**src/rtl/seqdet_pkg.sv**
```systemverilog
// Shared definitions for the programmable serial sequence detector.
// Holds the reset-default configuration, the overlap-mode type, the
// length-field width helper, the length clamp and the length-masked
// pattern compare.
package seqdet_pkg;

  localparam logic [7:0]  DEFAULT_PATTERN = 8'b0000_1001;
  localparam int unsigned DEFAULT_LEN     = 4;
  localparam logic        DEFAULT_OVERLAP = 1'b1;

  typedef enum logic {
    OVL_OFF = 1'b0,
    OVL_ON  = 1'b1
  } overlap_e;

  // Width of a field able to hold 0..max_len inclusive.
  function automatic int unsigned len_w(input int unsigned max_len);
    return $unsigned($clog2(max_len)) + 32'd1;
  endfunction

  // Lengths below 1 collapse to single-bit detect; lengths above the
  // history depth are cut to the depth.
  function automatic int unsigned clamp_len(input int unsigned raw,
                                            input int unsigned max_len);
    if (raw < 32'd1)  return 32'd1;
    if (raw > max_len) return max_len;
    return raw;
  endfunction

  // Compares only the low len bits. Operands are carried as 32 bits, so
  // detectors using this helper are limited to 32-bit patterns.
  function automatic logic masked_equal(input logic [31:0] a,
                                        input logic [31:0] b,
                                        input int unsigned len);
    logic [31:0] mask;
    mask = (len >= 32'd32) ? '1 : ((32'd1 << len) - 32'd1);
    return ((a ^ b) & mask) == '0;
  endfunction

endpackage

```
**src/rtl/sat_counter.sv**
```systemverilog
// Saturating event counter with sticky saturation flag.
//   clock : rising-edge clock
//   reset : asynchronous active-low reset
//   inc   : count one event
//   clr   : synchronous clear of count and sat (wins over inc)
//   count : current count, holds at all-ones
//   sat   : set once count reaches all-ones, held until clr/reset
module sat_counter #(
  parameter int unsigned CNT_W = 8
) (
  input  logic             clock,
  input  logic             reset,
  input  logic             inc,
  input  logic             clr,
  output logic [CNT_W-1:0] count,
  output logic             sat
);

  logic [CNT_W-1:0] count_q;
  logic [CNT_W-1:0] count_inc;
  logic             sat_q;

  always_comb begin
    count_inc = count_q + 1'b1;
  end

  always_ff @(posedge clock or negedge reset) begin
    if (!reset) begin
      count_q <= '0;
      sat_q   <= 1'b0;
    end else if (clr) begin
      count_q <= '0;
      sat_q   <= 1'b0;
    end else if (inc && (count_q != '1)) begin
      count_q <= count_inc;
      if (count_inc == '1) sat_q <= 1'b1;
    end
  end

  assign count = count_q;
  assign sat   = sat_q;

endmodule

```
**src/rtl/param_sequence_detector.sv**
```systemverilog
// Serial-bit sequence detector with runtime-programmable pattern.
//   clock       : rising-edge clock
//   reset       : asynchronous active-low reset; restores default config
//   in          : serial data bit
//   in_valid    : qualifies in
//   cfg_load    : strobe latching cfg_pattern/cfg_len/cfg_overlap, clears
//                 partial-match history (bit on in is discarded)
//   cfg_pattern : pattern, bit [len-1] received first, bit 0 last
//   cfg_len     : pattern length, clamped to 1..MAX_LEN
//   cfg_overlap : 1 = overlapping matches, 0 = non-overlapping
//   count_clr   : synchronous clear of match_count/count_sat
//   out         : one-cycle registered match pulse
//   match_count : saturating number of matches
//   count_sat   : sticky saturation flag
// MAX_LEN must lie in 2..32.
module param_sequence_detector
  import seqdet_pkg::*;
#(
  parameter int unsigned        MAX_LEN     = 8,
  parameter int unsigned        CNT_W       = 8,
  parameter logic [MAX_LEN-1:0] DEF_PATTERN = MAX_LEN'(DEFAULT_PATTERN),
  parameter int unsigned        DEF_LEN     = DEFAULT_LEN,
  parameter logic               DEF_OVERLAP = DEFAULT_OVERLAP
) (
  input  logic                        clock,
  input  logic                        reset,
  input  logic                        in,
  input  logic                        in_valid,
  input  logic                        cfg_load,
  input  logic [MAX_LEN-1:0]          cfg_pattern,
  input  logic [len_w(MAX_LEN)-1:0]   cfg_len,
  input  logic                        cfg_overlap,
  input  logic                        count_clr,
  output logic                        out,
  output logic [CNT_W-1:0]            match_count,
  output logic                        count_sat
);

  localparam int unsigned      LEN_W   = len_w(MAX_LEN);
  localparam logic [LEN_W-1:0] RST_LEN = LEN_W'(clamp_len(DEF_LEN, MAX_LEN));

  logic [MAX_LEN-1:0] hist_q;
  logic [MAX_LEN-1:0] hist_n;
  logic [MAX_LEN-1:0] pattern_q;
  logic [LEN_W-1:0]   len_q;
  logic [LEN_W-1:0]   fill_q;
  logic [LEN_W-1:0]   fill_inc;
  logic [LEN_W-1:0]   fill_n;
  overlap_e           overlap_q;
  logic               accept;
  logic               hit;
  logic               out_q;

  // hit is evaluated on the would-be next history, so the pulse appears
  // registered one cycle after the final pattern bit is sampled.
  always_comb begin
    accept   = in_valid & ~cfg_load;
    hist_n   = {hist_q[MAX_LEN-2:0], in};
    fill_inc = (fill_q >= len_q) ? len_q : fill_q + 1'b1;
    hit      = (fill_inc == len_q) &&
               masked_equal(32'(hist_n), 32'(pattern_q), 32'(len_q));
    // Non-overlapping mode restarts the fill so the next match needs
    // a full set of fresh bits.
    fill_n   = (hit && (overlap_q == OVL_OFF)) ? '0 : fill_inc;
  end

  always_ff @(posedge clock or negedge reset) begin
    if (!reset) begin
      hist_q    <= '0;
      fill_q    <= '0;
      out_q     <= 1'b0;
      pattern_q <= DEF_PATTERN;
      len_q     <= RST_LEN;
      overlap_q <= overlap_e'(DEF_OVERLAP);
    end else if (cfg_load) begin
      hist_q    <= '0;
      fill_q    <= '0;
      out_q     <= 1'b0;
      pattern_q <= cfg_pattern;
      len_q     <= LEN_W'(clamp_len(32'(cfg_len), MAX_LEN));
      overlap_q <= overlap_e'(cfg_overlap);
    end else if (in_valid) begin
      hist_q    <= hist_n;
      fill_q    <= fill_n;
      out_q     <= hit;
    end else begin
      out_q     <= 1'b0;
    end
  end

  assign out = out_q;

  sat_counter #(
    .CNT_W (CNT_W)
  ) u_match_cnt (
    .clock (clock),
    .reset (reset),
    .inc   (accept & hit),
    .clr   (count_clr),
    .count (match_count),
    .sat   (count_sat)
  );

endmodule

```
**config.mk**
```make
export PLATFORM = asap7
export DESIGN_NAME = param_sequence_detector
export DESIGN_NICKNAME = d
export VERILOG_FILES = /design/src/rtl/seqdet_pkg.sv /design/src/rtl/sat_counter.sv /design/src/rtl/param_sequence_detector.sv
export SDC_FILE = /design/constraint.sdc
export NUM_CORES = 1
export LEC_CHECK = 0
export BUFFER_PORTS_ARGS = -buffer_cell BUFx2_ASAP7_75t_R
export CAP_MARGIN = 40
export CORE_ASPECT_RATIO = 0.5
export CORE_MARGIN = 1
export CORE_UTILIZATION = 25
export CORNER = WC
export CTS_CLUSTER_DIAMETER = 20
export DETAILED_ROUTE_END_ITERATION = 7
export PLACE_DENSITY_LB_ADDON = 0.08
export SYNTH_ARGS = -nofsm -noshare
export SYNTH_HDL_FRONTEND = slang
export SYNTH_SLANG_ARGS = --single-unit
```
**constraint.sdc**
```tcl
# times in ps, capacitances in fF
create_clock -name clock -period 760 [get_ports clock]
set_input_delay 76 -clock clock [delete_from_list [all_inputs] [get_ports clock]]
set_output_delay 76 -clock clock [all_outputs]
set_load 10 [all_outputs]
```
After elaboration in Yosys (flattened, before gate mapping)
Index checks and enable logic that the tools add are counted.
Widths: inputs -> output; s select.
{"block": "word_totals", "regBits": 34, "latchBits": 0, "mem_bits_rw": 0, "mem_bits_ro": 0, "output_inout_bits": 10, "n_memories": 0}
{"block": "classes", "add_sub_neg": 3, "multipliers": 0, "n_div": 0, "magnitude_cmp": 3, "n_eq_ne": 3, "n_shift": 1, "mux": 22, "bitwise_logic": 6, "n_reduce_logical": 8}
{"cell": "$and 8x32->32", "n": 1}
{"cell": "$logic_not 32->1", "n": 1}
{"cell": "$shl 1x4->32 const A", "n": 1}
{"cell": "$sub 32x1->32 const B", "n": 1}
{"cell": "$mux 4", "n": 7}
{"cell": "$mux 8", "n": 2}
{"cell": "$mux 7", "n": 2}
{"cell": "$mux 1", "n": 11}
{"cell": "$add 8x1->8 const B", "n": 1}
{"cell": "$eq 8x8->1 const B", "n": 1}
{"cell": "$ne 8x8->1 const B", "n": 1}
{"cell": "$xor 8x8->8", "n": 1}
{"cell": "$reduce_bool 2->1", "n": 3}
{"cell": "$add 4x1->4 const B", "n": 1}
{"cell": "$eq 4x4->1", "n": 1}
{"cell": "$ge 4x4->1", "n": 1}
{"cell": "$gt 4x4->1 const B", "n": 1}
{"cell": "$lt 4x1->1 const B", "n": 1}
{"cell": "$logic_and 1x1->1", "n": 3}
{"cell": "$and 1x1->1", "n": 2}
{"cell": "$not 1->1", "n": 2}
{"cell": "$reduce_and 2->1", "n": 1}

Longest topological paths before layout
{"block": "logic_depth", "ltp_word": 9, "ltp_mapped": 10}

By module
Synthesis repeated with hierarchy kept, for this count alone.
{"block": "hier_totals", "hier_cells": 211, "area_unflattened_um2": 29.699}
{"mod": "param_sequence_detector", "n_inst": 1, "cells_per_inst": 157, "area_each_um2": 22.351}
{"mod": "sat_counter", "n_inst": 1, "cells_per_inst": 54, "area_each_um2": 7.348}

Worst setup path after synthesis
Ideal clock, no wire load.
{"block": "synth_timing", "path_kind": "register to register", "start": "reg len_q[0]", "end": "reg u_match_cnt.count_q[4], in the netlist u_match_cnt.count[4]", "setup_ps": 32.5, "arrival_time_ps": 475.5, "required_ps": 727.5, "slack_ps": 252.0, "path_stages_with_launch": 10, "path_buffers": 2, "synth_period_minus_slack_ps": 508.0, "cell_sequence": "DFFASRHQNx1 -> INVx1 -> AOI22x1 -> OA22x2 -> OAI22x1 -> AOI211x1 -> BUFx6f -> NAND3x2 -> OA211x2 -> BUFx6f"}
{"block": "synth_between", "elab_chain_len": 8, "elab_cells_between_ends": 11}
{"element": "start: declaration", "line": "param_sequence_detector.sv:45", "rtl": "logic [LEN_W-1:0] len_q;"}
{"element": "start signal: assignment", "line": "param_sequence_detector.sv:80", "rtl": "len_q <= LEN_W'(clamp_len(32'(cfg_len), MAX_LEN));"}
{"element": "$shl 1x4->32", "line": "seqdet_pkg.sv:36", "rtl": "mask = (len >= 32'd32) ? '1 : ((32'd1 << len) - 32'd1);"}
{"element": "$sub 32x1->32", "line": "seqdet_pkg.sv:36"}
{"element": "$and 8x32->32", "line": "seqdet_pkg.sv:37", "rtl": "return ((a ^ b) & mask) == '0;"}
{"element": "$logic_not 32->1", "line": "seqdet_pkg.sv:37"}
{"element": "$logic_and 1x1->1 *", "line": "param_sequence_detector.sv:60", "rtl": "hit = (fill_inc == len_q) &&"}
{"element": "$and 1x1->1 *", "line": "param_sequence_detector.sv:98", "rtl": ".inc (accept & hit),"}
{"element": "$logic_and 1x1->1 *", "line": "sat_counter.sv:34", "rtl": "end else if (inc && (count_q != '1)) begin"}
{"element": "$reduce_bool 2->1 (no line) *"}
{"element": "end signal: assignment", "line": "sat_counter.sv:35", "rtl": "count_q <= count_inc;"}
{"element": "end: declaration", "line": "sat_counter.sv:19", "rtl": "logic [CNT_W-1:0] count_q;"}
Every way passes the cells marked *; elsewhere a longest branch is shown, timed or not.
A chain may end at the register's enable or synchronous reset.

Final worst setup path
{"block": "layout_timing", "start": "reg len_q[0]", "end": "reg fill_q[0]"}
{"block": "layout_between", "elab_chain_len": 9, "elab_cells_between_ends": 12}
{"element": "$shl 1x4->32", "line": "seqdet_pkg.sv:36"}
{"element": "$sub 32x1->32", "line": "seqdet_pkg.sv:36"}
{"element": "$and 8x32->32", "line": "seqdet_pkg.sv:37"}
{"element": "$logic_not 32->1", "line": "seqdet_pkg.sv:37"}
{"element": "$logic_and 1x1->1", "line": "param_sequence_detector.sv:60"}
{"element": "$logic_and 1x1->1", "line": "param_sequence_detector.sv:64", "rtl": "fill_n = (hit && (overlap_q == OVL_OFF)) ? '0 : fill_inc;"}
{"element": "$mux 4 *", "line": "param_sequence_detector.sv:64"}
{"element": "$mux 4 *", "line": "param_sequence_detector.sv:82", "rtl": "end else if (in_valid) begin"}
{"element": "$mux 4 *", "line": "param_sequence_detector.sv:75", "rtl": "end else if (cfg_load) begin"}
{"element": "end signal: assignment", "line": "param_sequence_detector.sv:84", "rtl": "fill_q <= fill_n;"}
{"element": "end: declaration", "line": "param_sequence_detector.sv:46", "rtl": "logic [LEN_W-1:0] fill_q;"}
Every way passes the cells marked *; elsewhere a longest branch is shown, timed or not. The select of a mux whose other input is x is not followed.

==> flow_results.org <==
** Logic synthesis
- Of all cell types, the one taking the most synthesized area is DFFASRHQNx1_ASAP7_75t_R.
- Of all flip-flops after synthesis, the portion carrying an async set or reset was 1.00.
- Gate count of the mapped netlist :: approximately 210
- The compound-gate portion of the synthesized area came to 0.206.
- Count of synthesis-stage warnings from yosys :: 1
- Number of library cell types mapped by synthesis :: 39
- Dividing the synthesized area by the synthesized cell count gives about 0.14 um2.
- Area fraction in and, or, nand and nor cells after synthesis :: 0.190
- The share of the Yosys chip area taken by registers is 0.428.
- Of the total synthesized cell area, the portion taken by full adders, half adders and majority gates is 0.
- By count the netlist is led by DFFASRHQNx1_ASAP7_75t_R, AO21x1_ASAP7_75t_R, INVx1_ASAP7_75t_R.
- The synthesized netlist occupies a cell area of around 30 um2.
- Post-synth top area share :: 0.428
- By area, the combinational part of the netlist is dominated by compound AO/OA/AOI/OAI gates.
- XOR/XNOR Fraction of Synth Area :: 0.0586
- Most common cell in the netlist :: DFFASRHQNx1_ASAP7_75t_R
- Sorting the synthesized cells by area gives the leading types as DFFASRHQNx1_ASAP7_75t_R, AO21x1_ASAP7_75t_R, NOR2x1_ASAP7_75t_R, OA211x2_ASAP7_75t_R, INVx1_ASAP7_75t_R.
- Primary flip-flop cell chosen by synthesis mapping :: DFFASRHQNx1_ASAP7_75t_R
- Flops & latches, synth :: 34

** Clock network
- TritonCTS built the clock tree.
- H-tree lvl count :: 2
- In this run, post-CTS repair resized a total of 0 instances.
- Max clock buf depth :: 2
- After clock tree synthesis, the clock-pin slew on the worst setup and hold paths is about 30 ps.
- Post-CTS Setup Bufs :: 0
- Hold bufs inserted after CTS :: 0
- The later pin in the worst-skew pair is clocked with a latency of a little under 80 ps.
- In this run, CTS created clock tree buffers numbering 5.
- The tree built by TritonCTS fans out to 34 sinks.
- Clock root cell :: BUFx4_ASAP7_75t_R

** STA
- Highest clock rate :: approximately 1.9 GHz
- For the pin with the worst max-slew slack, the measured transition is roughly 150 ps.
- Of the available clock period, the critical path in the final layout requires 0.707.
- Setup violations remaining at the end of the flow were counted as 0.
- Across the routed clock network, the largest skew measured is approximately 4.3 ps.
- Number of hold-slack violations in the final timing report :: 0
- RSZ-0062 raised after global routing :: false
- Shortest clock period the worst path allows after layout :: between 500 and 600 ps
- Number of pins exceeding their max-slew limit in the final report :: 0
- In the final timing run, aggregate negative setup slack is 0 ps.
- Headroom to the max-slew limit came out at 0.517.

** Setup path
- Data on the critical path is required at its endpoint by 810 ps.
- Slowest cell on the critical path :: DFFASRHQNx1_ASAP7_75t_R
- The worst setup path is captured at a register.
- On the critical path the largest part of the delay comes from compound AO/OA/AOI/OAI gates.
- STA classifies the critical path startpoint as a register.
- Largest fanout on the critical path :: 13
- Data arrives at the worst endpoint at ~590 ps.
- Worst path max stage delay :: roughly 120 ps
- Flop2flop setup slack :: approximately 220 ps
- Kind of critical path :: register to register
- The critical path goes through INVx1, AOI22x1, OA22x2, OAI22x1, AOI211x1, BUFx2, NAND2x2, AO32x1.
- The critical path contains buffers and inverters numbering 2 combined.

** Global route
- The total overflow left after global routing is 0.
- In the global route stage, overall resource usage came out at 0.0462.
- Wire length of the first global-routing pass :: between 900 and 1000 um
- Number of global-route vias before repair :: 1894
- Largest net degree at the start of global routing :: 25

** Floorplan
- Overall die width :: between 15 and 20 um
- The die covers 171 um2.
- Height of the die :: a little under 10 um
- In this run the standard cell core region covers 117 um2.
- In this run the core area contains 28 standard-cell rows.
- The initial utilization of the core area, before any placement, comes to 0.258.
- 29 I/O pins were placed.

** Pwr
- The worst-case IR drop observed on VDD is 0.000467 V.
- Leak pwr :: approximately 310 nW
- Power density normalized to cell area :: approximately 2400 mW/mm2

** Final layout
- The final layout contains between 200 and 300 nets.
- Number of antenna diodes :: 0
- Fill cell instance count of the final layout :: 570
- Of the cells placed in the final design, the portion with a size suffix greater than 1 is 0.315.
- Area overhead of the layout relative to synthesis :: 12.2%
- Final std cells w/o fill :: approximately 320

** Routing
- Iteration count of the initial detailed-routing pass :: 2
- The first routing iteration left 48 violations.
- In this run the remaining antenna-violating nets after routing total 0.
- Via density per instance :: 6.23
- After detailed routing, the average wire length per cell comes to 1.95 um.
- Drt drc :: 0
- Wires add up to 615 um.
- The routed layout has just under 2000 vias.

** Placed design
- Counting tap cells, the placed design contains a total of 310 instances.
- Number of buffers inserted by port buffering :: 28
- Detailed placement ended at an HPWL of roughly 470 um.
- Global placement routability congestion :: a little over 0.5

** Worst hold path
- The min-delay analysis places its worst path in the category input pin to async pin.

** Status
- The run finished with clean final reports.

** Job
- The tool flagged a number of max-cap violations equal to 0.
path summary, 6_finish.rpt:
check | depth (start not counted) | endpoint | startpoint
worst max-delay path | 8 | fill_q[0] | len_q[0]
worst min-delay path | 1 | u_match_cnt.count[6] | reset
worst max register to register | 8 | fill_q[0] | len_q[0]
worst min register to register | 1 | u_match_cnt.count[2] | u_match_cnt.count[2]
max in group asynchronous | 2 | hist_q[3] | reset
min in group clock | 2 | pattern_q[2] | cfg_pattern[2]
layout by cell type, fill, tap and decap left out, types with 5 or more instances in the layout:
cell type	count
AND2x2_ASAP7_75t_R	9
AND3x1_ASAP7_75t_R	9
AO21x1_ASAP7_75t_R	27
AO32x1_ASAP7_75t_R	6
BUFx2_ASAP7_75t_R	30
BUFx4_ASAP7_75t_R	5
DFFASRHQNx1_ASAP7_75t_R	34
INVx1_ASAP7_75t_R	24
NAND2x1_ASAP7_75t_R	11
NOR2x1_ASAP7_75t_R	17
OA211x2_ASAP7_75t_R	12
TIEHIx1_ASAP7_75t_R	34
XNOR2x2_ASAP7_75t_R	6
XOR2x2_ASAP7_75t_R	5
power breakdown:
part / total, mW / internal [mW] / switching [mW]
clock network: 0.0261 / 0.0128 / 0.0133
registers: 0.0341 / 0.0306 / 0.00340
logic: 0.0219 / 0.0110 / 0.0107
cell families after synthesis:
family,count (synthesis)
simple gates,60
xor+xnor,11
other cells,1
compound gates,58
flops,34
buf+inv,50
cell type report:
cell class	count	area, um2	share of cell area
tie	34	1.49	0.0440
inverter	27	1.24	0.0367
timing repair buffer	30	2.19	0.0647
multi-input combinational	129	13.7	0.405
tap	56	1.63	0.0483
sequential	34	12.9	0.381
clock buffer	6	0.685	0.0203
state kept, by name, summed over array words and instances (netlist names):
register and cells:
u_match_cnt.count 8, fill_q 4, pattern_q 8, len_q 4, overlap_q 1, out 1
u_match_cnt.sat 1, hist_q 7
per-layer routing:
layer | track usage | part of all wire | routed length, um
M2 | 0.109 | 0.45 | 277
M6 | 0 | 0 | 0
M4 | 0.0181 | 0.055 | 34
M5 | 0.0173 | 0.037 | 23
M7 | 0 | 0 | 0
M3 | 0.0829 | 0.46 | 280
per-stage QoR:
step                      setup WS [ps]  total power [mW]  cell area, um2   util  hold WS (ps)
after CTS                           222            0.0833            33.8  0.290          6.48
final                               223            0.0821            33.8  0.290          6.71
after floorplan                     252            0.0548            31.6      -          33.2
after global placement              223            0.0571            33.1  0.284          91.8
after detailed placement            224            0.0569            33.1  0.284          92.4
after global routing                197            0.0860            33.8  0.290          6.64
Note: power is estimated with default switching activity, not from simulation.
